==> src/rtl/mono_hit_pkg.sv <==
// ============================================================================
// Module   : mono_hit_pkg
// Purpose  : Shared types and constants for the Monopix hit assembler.
// Revision : 1.0 - initial release
// ============================================================================
`default_nettype none

package mono_hit_pkg;

    localparam int COL_W  = 6;
    localparam int ROW_W  = 9;
    localparam int EDGE_W = 6;
    localparam int TS_W   = 48;

    localparam int D_W    = COL_W + 2 * EDGE_W + ROW_W;
    localparam int MH_W   = 25;

    localparam logic [2:0] PFX_M = 3'b100;
    localparam logic [2:0] PFX_H = 3'b101;

    typedef enum logic [1:0] {
        ST_WAIT_D = 2'd0,
        ST_WAIT_M = 2'd1,
        ST_WAIT_H = 2'd2,
        ST_OUT    = 2'd3
    } state_t;

    // Field order mirrors the concatenation {H[24:0], M[24:0], D[26:0]}
    typedef struct packed {
        logic [TS_W-1:0]   ts;
        logic              mute;
        logic              noise;
        logic [COL_W-1:0]  col;
        logic [EDGE_W-1:0] le;
        logic [EDGE_W-1:0] te;
        logic [ROW_W-1:0]  row;
    } hit_rec_t;

endpackage

`default_nettype wire

==> src/rtl/mono_sat_cnt.sv <==
// ============================================================================
// Module   : mono_sat_cnt
// Purpose  : Saturating up-counter with synchronous clear.
// Revision : 1.0 - initial release
// ============================================================================
`default_nettype none

module mono_sat_cnt #(
    parameter int WIDTH = 16
) (
    input  logic             BUS_CLK,
    input  logic             RST,
    input  logic             inc,
    output logic [WIDTH-1:0] count
);

    always_ff @(posedge BUS_CLK) begin
        if (RST) begin
            count <= '0;
        end else if (inc && (count != {WIDTH{1'b1}})) begin
            count <= count + WIDTH'(1);
        end
    end

endmodule

`default_nettype wire

==> src/rtl/mono_hit_assembler.sv <==
// ============================================================================
// Module   : mono_hit_assembler
// Purpose  : Rebuilds hit records from D/M/H word groups of a Monopix FIFO.
//            Optional macro MONO_TOT_CALC_EN enables the registered TE-LE field.
// Revision : 1.0 - initial release
// ============================================================================
`default_nettype none

module mono_hit_assembler
    import mono_hit_pkg::*;
#(
    parameter logic [3:0] IDENTIFIER    = 4'b0000,
    parameter int         ERR_CNT_WIDTH = 16
) (
    input  logic                     BUS_CLK,
    input  logic                     RST,
    input  logic                     ENABLE,
    input  logic [31:0]              IN_DATA,
    input  logic                     IN_EMPTY,
    output logic                     IN_READ,
    output logic                     HIT_VALID,
    input  logic                     HIT_READY,
    output logic [COL_W-1:0]         HIT_COL,
    output logic [ROW_W-1:0]         HIT_ROW,
    output logic [EDGE_W-1:0]        HIT_LE,
    output logic [EDGE_W-1:0]        HIT_TE,
    output logic [EDGE_W-1:0]        HIT_TOT,
    output logic                     HIT_NOISE,
    output logic                     HIT_MUTE,
    output logic [TS_W-1:0]          HIT_TS,
    output logic [ERR_CNT_WIDTH-1:0] SEQ_ERR_CNT,
    output logic [ERR_CNT_WIDTH-1:0] ID_ERR_CNT
);

    state_t          state;
    state_t          state_nxt;
    logic            pop;
    logic            id_ok;
    logic            word_ok;
    logic            is_d;
    logic            is_m;
    logic            is_h;
    logic            load_d;
    logic            load_m;
    logic            load_h;
    logic            seq_inc;
    logic            id_inc;
    logic [D_W-1:0]  d_lat;
    logic [MH_W-1:0] m_lat;
    hit_rec_t        rec_nxt;
    hit_rec_t        hit_q;

    // Popping is frozen in reset and while a record waits for its handshake
    assign pop     = ENABLE & ~IN_EMPTY & (state != ST_OUT) & ~RST;
    assign IN_READ = pop;

    assign id_ok   = (IN_DATA[31:28] == IDENTIFIER);
    assign word_ok = pop & id_ok;
    assign id_inc  = pop & ~id_ok;
    assign is_d    = ~IN_DATA[27];
    assign is_m    = (IN_DATA[27:25] == PFX_M);
    assign is_h    = (IN_DATA[27:25] == PFX_H);

    always_ff @(posedge BUS_CLK) begin
        if (RST) begin
            state <= ST_WAIT_D;
        end else begin
            state <= state_nxt;
        end
    end

    always_comb begin
        state_nxt = state;
        load_d    = 1'b0;
        load_m    = 1'b0;
        load_h    = 1'b0;
        seq_inc   = 1'b0;
        case (state)
            ST_WAIT_D: begin
                if (word_ok) begin
                    if (is_d) begin
                        load_d    = 1'b1;
                        state_nxt = ST_WAIT_M;
                    end else begin
                        seq_inc   = 1'b1;
                    end
                end
            end
            ST_WAIT_M: begin
                if (word_ok) begin
                    if (is_m) begin
                        load_m    = 1'b1;
                        state_nxt = ST_WAIT_H;
                    end else if (is_d) begin
                        load_d    = 1'b1;
                        seq_inc   = 1'b1;
                    end else begin
                        seq_inc   = 1'b1;
                        state_nxt = ST_WAIT_D;
                    end
                end
            end
            ST_WAIT_H: begin
                if (word_ok) begin
                    if (is_h) begin
                        load_h    = 1'b1;
                        state_nxt = ST_OUT;
                    end else if (is_d) begin
                        load_d    = 1'b1;
                        seq_inc   = 1'b1;
                        state_nxt = ST_WAIT_M;
                    end else begin
                        seq_inc   = 1'b1;
                        state_nxt = ST_WAIT_D;
                    end
                end
            end
            ST_OUT: begin
                if (HIT_READY) begin
                    state_nxt = ST_WAIT_D;
                end
            end
            default: state_nxt = ST_WAIT_D;
        endcase
    end

    assign rec_nxt = {IN_DATA[MH_W-1:0], m_lat, d_lat};

    always_ff @(posedge BUS_CLK) begin
        if (RST) begin
            d_lat <= '0;
            m_lat <= '0;
            hit_q <= '0;
        end else begin
            if (load_d) d_lat <= IN_DATA[D_W-1:0];
            if (load_m) m_lat <= IN_DATA[MH_W-1:0];
            if (load_h) hit_q <= rec_nxt;
        end
    end

    assign HIT_VALID = (state == ST_OUT);
    assign HIT_COL   = hit_q.col;
    assign HIT_ROW   = hit_q.row;
    assign HIT_LE    = hit_q.le;
    assign HIT_TE    = hit_q.te;
    assign HIT_NOISE = hit_q.noise;
    assign HIT_MUTE  = hit_q.mute;
    assign HIT_TS    = hit_q.ts;

`ifdef MONO_TOT_CALC_EN
    logic [EDGE_W-1:0] tot_q;

    // Loaded alongside the record so the result carries no extra latency
    always_ff @(posedge BUS_CLK) begin
        if (RST) begin
            tot_q <= '0;
        end else if (load_h) begin
            tot_q <= rec_nxt.te - rec_nxt.le;
        end
    end

    assign HIT_TOT = tot_q;
`else
    assign HIT_TOT = '0;
`endif

    mono_sat_cnt #(.WIDTH(ERR_CNT_WIDTH)) u_seq_cnt (
        .BUS_CLK (BUS_CLK),
        .RST     (RST),
        .inc     (seq_inc),
        .count   (SEQ_ERR_CNT)
    );

    mono_sat_cnt #(.WIDTH(ERR_CNT_WIDTH)) u_id_cnt (
        .BUS_CLK (BUS_CLK),
        .RST     (RST),
        .inc     (id_inc),
        .count   (ID_ERR_CNT)
    );

endmodule

`default_nettype wire

==> config.mk <==
export PLATFORM = ihp-sg13g2
export DESIGN_NAME = mono_hit_assembler
export DESIGN_NICKNAME = d
export VERILOG_FILES = /design/src/rtl/mono_hit_pkg.sv /design/src/rtl/mono_sat_cnt.sv /design/src/rtl/mono_hit_assembler.sv
export SDC_FILE = /design/constraint.sdc
export NUM_CORES = 1
export LEC_CHECK = 0
export ABC_AREA = 1
export BUFFER_PORTS_ARGS = -buffer_cell sg13g2_buf_1
export CAP_MARGIN = 5
export CORE_ASPECT_RATIO = 0.5
export CORE_MARGIN = 22
export CORE_UTILIZATION = 46
export CTS_BUF_LIST = sg13g2_buf_8
export DETAILED_ROUTE_END_ITERATION = 10
export HOLD_SLACK_MARGIN = 0.12
export PLACE_DENSITY = 0.69
export SYNTH_ARGS = -nofsm -noshare
export SYNTH_HDL_FRONTEND = slang
export SYNTH_SLANG_ARGS = --single-unit
==> constraint.sdc <==
create_clock -name BUS_CLK -period 1.8 [get_ports BUS_CLK]
set_input_delay 0.45 -clock BUS_CLK [delete_from_list [all_inputs] [get_ports BUS_CLK]]
set_output_delay 0.45 -clock BUS_CLK [all_outputs]
set_load 0.02 [all_outputs]
==> impl_metrics.csv, run 1 <==
group,metric,value,unit
detailed_routing,vias,6589,
place,gp_congestion,0.498,
die,ios,154,
synth,yosys_warnings,1,
power,finalPower,8.24,mW
detailed_routing,wl_metal4,827,um
die,nWellTaps,0,
final_layout,final_cell_mix,"235 x buf_1, 163 x tiehi, 161 x dfrbpq_1",
power,clkPwrFrac,37.3,%
power,combinationalPowerShare,2.8,%
detailed_routing,drtPass1Iterations,4,
power,p_seq_share,59.9,%
detailed_routing,vias_per_cell,5.17,
outcome,violations,"fanout limit",
synth,synth.cell_area,13800,um^2
power,p_int,6.98,mW
clocking,clk_pin_slew,0.03,ns
run,maxCapViolations,0,
synth,yosysUniqueCellTypes,30,
detailed_routing,drc_errors,0,
timing,fin_ws,0.0831,ns
final_layout,seq_area,7990,um^2
power,ir_worst_vdd,6710,uV
synth,synth_top_area_share,58.0,%
die,fp.dieW,289,um
synth,yosysSeqAreaShare,58.0,%
die,rows,32,
place,dp_hpwl,22200,um
timing,fmax,0.582,GHz
setup_path,worst_ep_arrival_time,1.90,ns
detailed_routing,ant_nets,0,
synth,ys.flop_type,"dfrbpq_1",
place,dp.cells,1209,
timing,hold_ws,0.282,ns
final_layout,stdcell_area,17700,um^2
timing,post-route-min-period,1.72,ns
clocking,cts.sinks,163,
final_layout,drive_gt1_share,9.65,%
global_routing,grt_pass1_wl,43700,um
synth,syn-instance-count,851,
setup_path,worstPathRequired,1.99,ns
synth,yosys.area.top_type,"dfrbpq_1",
outcome,status,"complete, but fails checks",
power,p_leak,820,nW
die,start_util,46.6,%
final_layout,final_net_count,1310,
clocking,cts_buffer_depth,3,
final_layout,multi_input_area,4370,um^2
place,placed_area,16400,um^2
detailed_routing,routed_wirelength,28000,um
timing,period_share,95.4,%
place,portBuffers,147,
die,dieArea,48000,um^2
detailed_routing,wl_metal2,16800,um
die,die_y,166,um
clocking,cts_tree,"done",
global_routing,antenna_found_initial,0,
global_routing,grt_pass1_vias,6664,
synth,postSynthAreaPerCell,16.2,um^2
clocking,htreeDepth,5,
setup_path,critPathKind,"register to register",
detailed_routing,wire_per_inst,22.0,um
clocking,insertion_delay,0.30,ns
power,swShare,15.2,%
final_layout,utilization,60.0,%
global_routing,grt_overflow,0,
power,powerDensity,465,nW/um^2
detailed_routing,wl_metal3,10300,um
clocking,holdBufCountCts,0,
setup_path,cp_max_fo,7,
setup_path,rrSetupSlack,0.08,ns
global_routing,grt_max_degree,17,
place,place_ws,-0.0766,ns
timing,finalMaxSlewViolations,0,
timing,setup_violations,0,
detailed_routing,drt_iter0_markers,277,
min_path,hp-class,"register to register",
timing,drv_fanout,1,
timing,finClkSkew,0.0127,ns
clocking,numCtsBuffers,49,
die,coreArea,29600,um^2
synth,synth_area_leaders,"dfrbpq_1 58%, o21ai_1 9.3%, a21oi_1 9.1%",
timing,relSlewSlack,88.8,%
timing,tightestPinTransition,0.280,ns
setup_path,start_kind,"register",
final_layout,diodes,0,
final_layout,nFillCells,1613,
synth,ys_ff_latch,163,
setup_path,worstSetupEndpointType,"register",
power,power.switching,1.25,mW
timing,final_hold_viol_count,0,
final_layout,stdcell_count,1274,
global_routing,track_usage,7.63,%
timing,tns,0,ns
final_layout,final_common_cell,"buf_1",
clocking,clockRootBuffer,"buf_8",
final_layout,area_growth,28.8,%
==> cell usage after synthesis, types with 2 or more instances <==
cell type and n:
nand4_1 4, o21ai_1 141, inv_1 157, nor2b_2 9, nor2_1 21, nand2b_1 4, dfrbpq_1 163, nor3_1 4
nand3_1 33, nor4_1 2, xnor2_1 21, a21oi_1 138, inv_2 2, nor3_2 7, buf_4 3, a21oi_2 6
nand2_1 55, buf_1 53, nor2_2 9, nand2_2 7, buf_8 3
==> cell type report <==
| type | count | share of cell area (%) |
|---|---|---|
| sequential | 163 | 45.1 |
| clock buffer | 49 | 6.52 |
| clock inverter | 3 | 0.0921 |
| multi-input combinational | 465 | 24.6 |
| inverter | 160 | 5.00 |
| timing repair buffer | 265 | 11.8 |
| tie | 169 | 6.92 |
==> registers in the layout, indices dropped and copies added (netlist names) <==
signal	count
d_lat	27
u_id_cnt.count	16
HIT_LE	6
m_lat	25
HIT_TS	48
HIT_TE	6
HIT_MUTE	1
u_seq_cnt.count	16
HIT_ROW	9
HIT_NOISE	1
state	2
HIT_COL	6
==> routing by layer <==
| layer | track usage, % | up-vias | part of all wire [%] |
|---|---|---|---|
| Metal3 | 10.5 | 133 | 37 |
| Metal5 | 0 | - | 0.17 |
| Metal1 | - | 3547 | - |
| Metal2 | 21.2 | 2907 | 60 |
| Metal4 | 0.0630 | 2 | 3.0 |
==> path summary, 6_finish.rpt <==
kind	cells past startpoint	endpoint	start
worst max register to register	12	u_id_cnt.count[5]$_SDFFE_PP0P_	u_id_cnt.count[2]$_SDFFE_PP0P_
worst min-delay path	2	HIT_TE[4]$_SDFFE_PP0P_	HIT_TE[4]$_SDFFE_PP0P_
worst max-delay path	12	u_id_cnt.count[5]$_SDFFE_PP0P_	u_id_cnt.count[2]$_SDFFE_PP0P_
worst min register to register	2	HIT_TE[4]$_SDFFE_PP0P_	HIT_TE[4]$_SDFFE_PP0P_
==> kinds of logic after synthesis <==
family          count (synthesis)  synth area share (%)
simple gates                  157                  10.3
compound gates                287                  19.2
buf+inv                       221                  10.2
flops                         163                  58.0
other cells                     2                 0.105
xor+xnor                       21                  2.21
==> power by group through the flow <==
stage               registers (mW)  clock network (mW)  logic, mW
floorplan                     4.98                   0      0.141
global placement              4.97                   0      0.221
detailed placement            4.98                   0      0.223
CTS                           4.93                3.10      0.224
global route                  4.93                3.26      0.267
finish                        4.93                3.07      0.233
==> critical path, cell delays in order, from the launching register on <==
cell and delay, ns:
dfrbpq_1 0.20, inv_2 0.06, nor3_2 0.11, nand4_1 0.17, nor3_2 0.12, nand4_1 0.20
nor3_2 0.14, nand3_1 0.19, nand2_2 0.15, inv_8 0.06, buf_1 0.11, nor2_2 0.06
nor2_1 0.04
==> timing repair <==
item,4_1_cts,5_1_grt
gates resized for setup,0,2
endpoints found under the setup margin,0,20
setup buffers,0,13
Note: power is estimated with default switching activity, not from simulation.
==> run 2, diff against run 1 <==
--- a/config.mk
+++ b/config.mk
@@ -8,7 +8,7 @@
 export ABC_AREA = 1
 export BUFFER_PORTS_ARGS = -buffer_cell sg13g2_buf_1
 export CAP_MARGIN = 5
-export CORE_ASPECT_RATIO = 0.5
+export CORE_ASPECT_RATIO = 2
 export CORE_MARGIN = 22
 export CORE_UTILIZATION = 46
 export CTS_BUF_LIST = sg13g2_buf_8
==> impl_metrics.csv, run 2 (synthesis results as in run 1) <==
group,metric,value,unit
outcome,status,"complete, but fails checks",
outcome,violations,"fanout limit",
global_routing,track_usage,8.23,%
place,dp_hpwl,23600,um
detailed_routing,routed_wirelength,28800,um
setup_path,critPathTopFamily,"simple AND/OR/NAND/NOR gates",
setup_path,critPathLaunch,"u_seq_cnt.count[1]$_SDFFE_PP0P_",
setup_path,worstPathRequired,1.98,ns
die,die_y,289,um
setup_path,start_kind,"register",
timing,rsz0062_at_grt,"yes",
power,powerDensity,467,nW/um^2
final_layout,final_common_cell,"buf_1",
detailed_routing,drtPass1Iterations,4,
min_path,hp-class,"register to register",
detailed_routing,drc_errors,0,
setup_path,worst_path_most_repeated_cell,"nor3_2",
die,ios,154,
timing,tightestPinTransition,0.268,ns
timing,fin_ws,0.150,ns
timing,setup_violations,0,
clocking,clockRootBuffer,"buf_8",
clocking,clk_pin_slew,0.03,ns
global_routing,grt_overflow,0,
timing,drv_fanout,1,
timing,tns,0,ns
global_routing,grt_max_degree,17,
final_layout,largest_register_ffs,48,
timing,relSlewSlack,89.3,%
clocking,numCtsBuffers,49,
timing,post-route-min-period,1.65,ns
clocking,insertion_delay,0.30,ns
place,gp_congestion,0.599,
clocking,htreeDepth,5,
final_layout,stdcell_count,1269,
global_routing,grt_pass1_vias,6334,
power,ir_worst_vdd,10400,uV
final_layout,area_growth,27.9,%
setup_path,worst_ep_arrival_time,1.83,ns
final_layout,utilization,59.7,%
die,start_util,46.7,%
detailed_routing,vias_per_cell,5.03,
die,dieArea,48000,um^2
clocking,cts_buffer_depth,3,
clocking,cts.sinks,163,
place,portBuffers,147,
final_layout,drive_gt1_share,8.67,%
detailed_routing,vias,6383,
timing,finClkSkew,0.00477,ns
final_layout,stdcell_area,17600,um^2
timing,hold_ws,0.281,ns
timing,fmax,0.606,GHz
setup_path,worst-path-buf-inv,1,
power,finalPower,8.22,mW
global_routing,antenna_found_initial,0,
setup_path,worstSetupEndpointType,"register",
setup_path,reg2reg_from,"u_seq_cnt.count[1]$_SDFFE_PP0P_",
die,fp.dieW,166,um
die,rows,64,
timing,final_hold_viol_count,0,
run,maxCapViolations,0,
place,placed_area,16400,um^2
setup_path,cp_max_fo,5,
detailed_routing,wire_per_inst,22.7,um
min_path,hold_start,"HIT_ROW[6]$_SDFFE_PP0P_",
clocking,cts_tree,"done",
setup_path,cp_cell_sequence,"nand2_2 -> nor3_2 -> nand4_1 -> nor3_2 -> nand4_1 -> nor3_2 -> nand3_1 -> buf_2 -> nand2_2 -> nand2_1 -> a21oi_2",
power,p_leak,812,nW
global_routing,grt_pass1_wl,44600,um
die,coreArea,29500,um^2
detailed_routing,ant_nets,0,
setup_path,critPathKind,"register to register",
final_layout,final_net_count,1305,
final_layout,final_cell_mix,"243 x buf_1, 163 x tiehi, 161 x dfrbpq_1",
detailed_routing,drt_iter0_markers,345,
setup_path,cpMaxStageDelayCell,"dfrbpq_2",
place,dp.cells,1214,
final_layout,nFillCells,1649,
place,place_ws,0.00590,ns
timing,period_share,91.7,%
setup_path,critical-path-max-stage-delay,0.20,ns
final_layout,diodes,0,
timing,finalMaxSlewViolations,0,
die,nWellTaps,0,
## run 2: changes by cell type in the layout (fill, tap and decap cells not counted), sizes merged
cell | before | now
buf | 314 | 309
## run 2: power breakdown
group | switching, mW | internal (mW) | total [mW]
combinational | 0.171 | 0.0626 | 0.234
sequential | 0.00926 | 4.93 | 4.94
clock | 1.05 | 1.99 | 3.05
total | 1.24 | 6.98 | 8.22
## run 2: layout make-up
class	instances	area [um^2]	area share [%]
multi-input cells	465	4370	24.8
clock inverters	3	16.3	0.0927
clock buffers	49	1160	6.56
repair buffers	260	1970	11.2
inverters	160	887	5.04
tie cells	169	1230	6.96
flip-flops and latches	163	7990	45.4
## run 2: worst paths after layout
check        depth (start not counted)                                to  slack, ns
max                                 11  u_seq_cnt.count[10]$_SDFFE_PP0P_       0.15
min                                  2           HIT_ROW[6]$_SDFFE_PP0P_       0.28
max reg2reg                         11  u_seq_cnt.count[10]$_SDFFE_PP0P_       0.15
min reg2reg                          2           HIT_ROW[6]$_SDFFE_PP0P_       0.28
## run 2: worst reg2reg max path: cells and delay by family (launching register included)
family	cells	stage delay, ns
AND/OR/NAND/NOR	9	1.15
flip-flops	1	0.20
buffers and inverters	1	0.12
AO/OA/AOI/OAI	1	0.06
## run 2: per-layer routing
metal   GRT usage (%)  wire length, um  up-vias
Metal3           11.2            11600       93
Metal1              -                -     3552
Metal4          0.270              911        0
Metal2           22.9            16200     2738
Metal5              0                0        -
## run 2: timing repair
| action | CTS | global route |
|---|---|---|
| setup endpoints to repair | 0 | 14 |
| resized for setup | 0 | 6 |
| setup buffers | 0 | 3 |
| hold buffers | 0 | 0 |
==> run 3, diff against run 2 <==
--- a/config.mk
+++ b/config.mk
@@ -14,7 +14,8 @@
 export CTS_BUF_LIST = sg13g2_buf_8
 export DETAILED_ROUTE_END_ITERATION = 10
 export HOLD_SLACK_MARGIN = 0.12
-export PLACE_DENSITY = 0.69
+export PLACE_DENSITY = 0.68
 export SYNTH_ARGS = -nofsm -noshare
 export SYNTH_HDL_FRONTEND = slang
+export SYNTH_HIERARCHICAL = 1
 export SYNTH_SLANG_ARGS = --single-unit
==> impl_metrics.csv, run 3 <==
group,metric,value,unit
clocking,holdBufCountCts,0,
timing,finClkSkew,0.00442,ns
synth,syn-instance-count,848,
clocking,clk_pin_slew,0.03,ns
die,die_y,295,um
die,fp.dieW,170,um
final_layout,stdcell_area,17800,um^2
final_layout,stdcell_count,1253,
global_routing,grtUsagemetal2,19.8,%
setup_path,start_kind,"register",
clocking,htreeDepth,5,
synth,yosysSeqAreaShare,55.0,%
clocking,cts.sinks,163,
synth,ys_ff_latch,163,
setup_path,rrSetupSlack,0.14,ns
global_routing,track_usage,7.76,%
detailed_routing,routed_wirelength,28300,um
synth,yosys_warnings,5,
synth,synth.cell_area,14500,um^2
clocking,insertion_delay,0.30,ns
die,start_util,46.5,%
final_layout,largest_register_ffs,48,
run,maxCapViolations,0,
min_path,hp-class,"register to register",
timing,finalMaxSlewViolations,0,
place,dp.cells,1199,
place,placed_area,16600,um^2
detailed_routing,wire_per_inst,22.6,um
final_layout,final_common_cell,"nor2_1",
final_layout,drive_gt1_share,15.2,%
setup_path,critPathLaunch,"u_seq_cnt/count[0]$_SDFFE_PP0P_",
global_routing,grt_overflow,0,
die,coreArea,31300,um^2
die,rows,66,
setup_path,worstPathRequired,1.98,ns
timing,hold_ws,0.305,ns
die,nWellTaps,0,
timing,tightestPinTransition,0.251,ns
synth,yosysUniqueCellTypes,27,
global_routing,busiest_layer,"Metal2",
clocking,numCtsBuffers,49,
setup_path,reg2reg_from,"u_seq_cnt/count[0]$_SDFFE_PP0P_",
min_path,hold_start,"m_lat[3]$_SDFFE_PP0P_",
synth,synth_top_area_share,55.0,%
global_routing,antenna_found_initial,0,
detailed_routing,drtPass1Iterations,4,
global_routing,metal3_usage,12.0,%
synth,yosys.area.top_type,"dfrbpq_1",
clocking,clockRootBuffer,"buf_8",
setup_path,worst_ep_arrival_time,1.83,ns
final_layout,diodes,0,
detailed_routing,vias,6210,
global_routing,grt_pass1_vias,6641,
synth,postSynthAreaPerCell,17.1,um^2
timing,post-route-min-period,1.66,ns
clocking,cts_tree,"done",
die,dieArea,50100,um^2
outcome,status,"complete, but fails checks",
timing,period_share,92.1,%
power,p_leak,909,nW
synth,ys.flop_type,"dfrbpq_1",
detailed_routing,drc_errors,0,
die,ios,154,
final_layout,final_net_count,1289,
clocking,cts_buffer_depth,3,
timing,final_hold_viol_count,0,
global_routing,grt_pass1_wl,44400,um
power,powerDensity,457,nW/um^2
synth,synth_area_leaders,"dfrbpq_1 55%, nor2_1 11%, nor3_1 6.6%",
place,portBuffers,147,
setup_path,worstSetupEndpointType,"register",
global_routing,grt_max_degree,17,
synth,synth.most_common_cell,"nor2_1",
power,ir_worst_vdd,12100,uV
timing,setup_violations,0,
timing,fmax,0.603,GHz
timing,drv_fanout,1,
detailed_routing,vias_per_cell,4.96,
setup_path,cp_max_fo,5,
global_routing,use_metal4,0,%
place,dp_hpwl,22700,um
timing,rsz0062_at_grt,"no",
final_layout,area_growth,22.9,%
outcome,violations,"fanout limit",
place,gp_congestion,0.523,
setup_path,critPathKind,"register to register",
final_layout,final_cell_mix,"227 x nor2_1, 214 x buf_1, 163 x tiehi",
synth,yosys-top-cells-count,"227 x nor2_1, 163 x dfrbpq_1, 105 x nor3_1",
detailed_routing,drt_iter0_markers,220,
detailed_routing,ant_nets,0,
timing,relSlewSlack,90.0,%
==> run 3: layout make-up <==
class	instances	area [um^2]
flip-flops and latches	163	7990
fillers	1790	13400
clock buffers	49	1160
tie cells	169	1230
repair buffers	243	1970
clock inverters	3	16.3
multi-input cells	583	5210
inverters	43	267
==> run 3: metal layers <==
layer | part of all wire [%] | vias up | wire length (um)
Metal3 | 44 | 40 | 12500
Metal5 | 0 | - | 0
Metal1 | - | 3502 | -
Metal2 | 55 | 2668 | 15500
Metal4 | 0.82 | 0 | 233
==> run 3: repair_timing <==
item | in CTS | in global routing
setup buffers | 0 | 2
resized for setup | 0 | 3
endpoints found under the setup margin | 0 | 10
==> run 3: power by group <==
group          total [mW]  internal (mW)  switching (mW)
Sequential           4.92           4.91         0.00273
Combinational       0.166         0.0350           0.131
Clock                3.08           2.00            1.08
Total                8.16           6.94            1.21
==> run 3: kinds of logic (layout without fill, tap and decap cells) <==
group,Yosys count,in the layout,share of synthesized area (%)
flip-flops,163,163,55.0
other,4,169,0.200
AND/OR/NAND/NOR,540,540,32.9
AO/OA/AOI/OAI,35,35,2.19
buffers and inverters,98,338,8.91
XOR/XNOR,8,8,0.800
==> run 3: path summary, 6_finish.rpt <==
check,endpoint,cells after the start
hold / removal,HIT_TS[1]$_SDFFE_PP0P_,2
setup / recovery,u_seq_cnt/count[13]$_SDFFE_PP0P_,11
hold reg to reg,HIT_TS[1]$_SDFFE_PP0P_,2
setup reg to reg,u_seq_cnt/count[13]$_SDFFE_PP0P_,11
==> run 3: critical path: stages, from the launching register on <==
cell and delay, ns:
dfrbpq_1 0.23, nand2_2 0.09, nor3_2 0.09, nand4_1 0.17
nor3_2 0.17, nand3_1 0.16, buf_1 0.11, nor2_1 0.10
nand2_1 0.07, nor2_1 0.14, nor2b_1 0.15, nor3_1 0.05
==> run 3: metrics by stage <==
step | worst slack [ns] | TNS [ns] | utilization, % | power, mW
floorplan | 0.116 | 0 | - | 5.05
finish | 0.143 | 0 | 57.1 | 8.16
global route | 0.00106 | 0 | 57.1 | 8.38
detailed placement | -0.123 | -0.841 | 53.3 | 5.12
global placement | 0.0984 | 0 | 53.2 | 5.12
CTS | 0.151 | 0 | 57.0 | 8.19
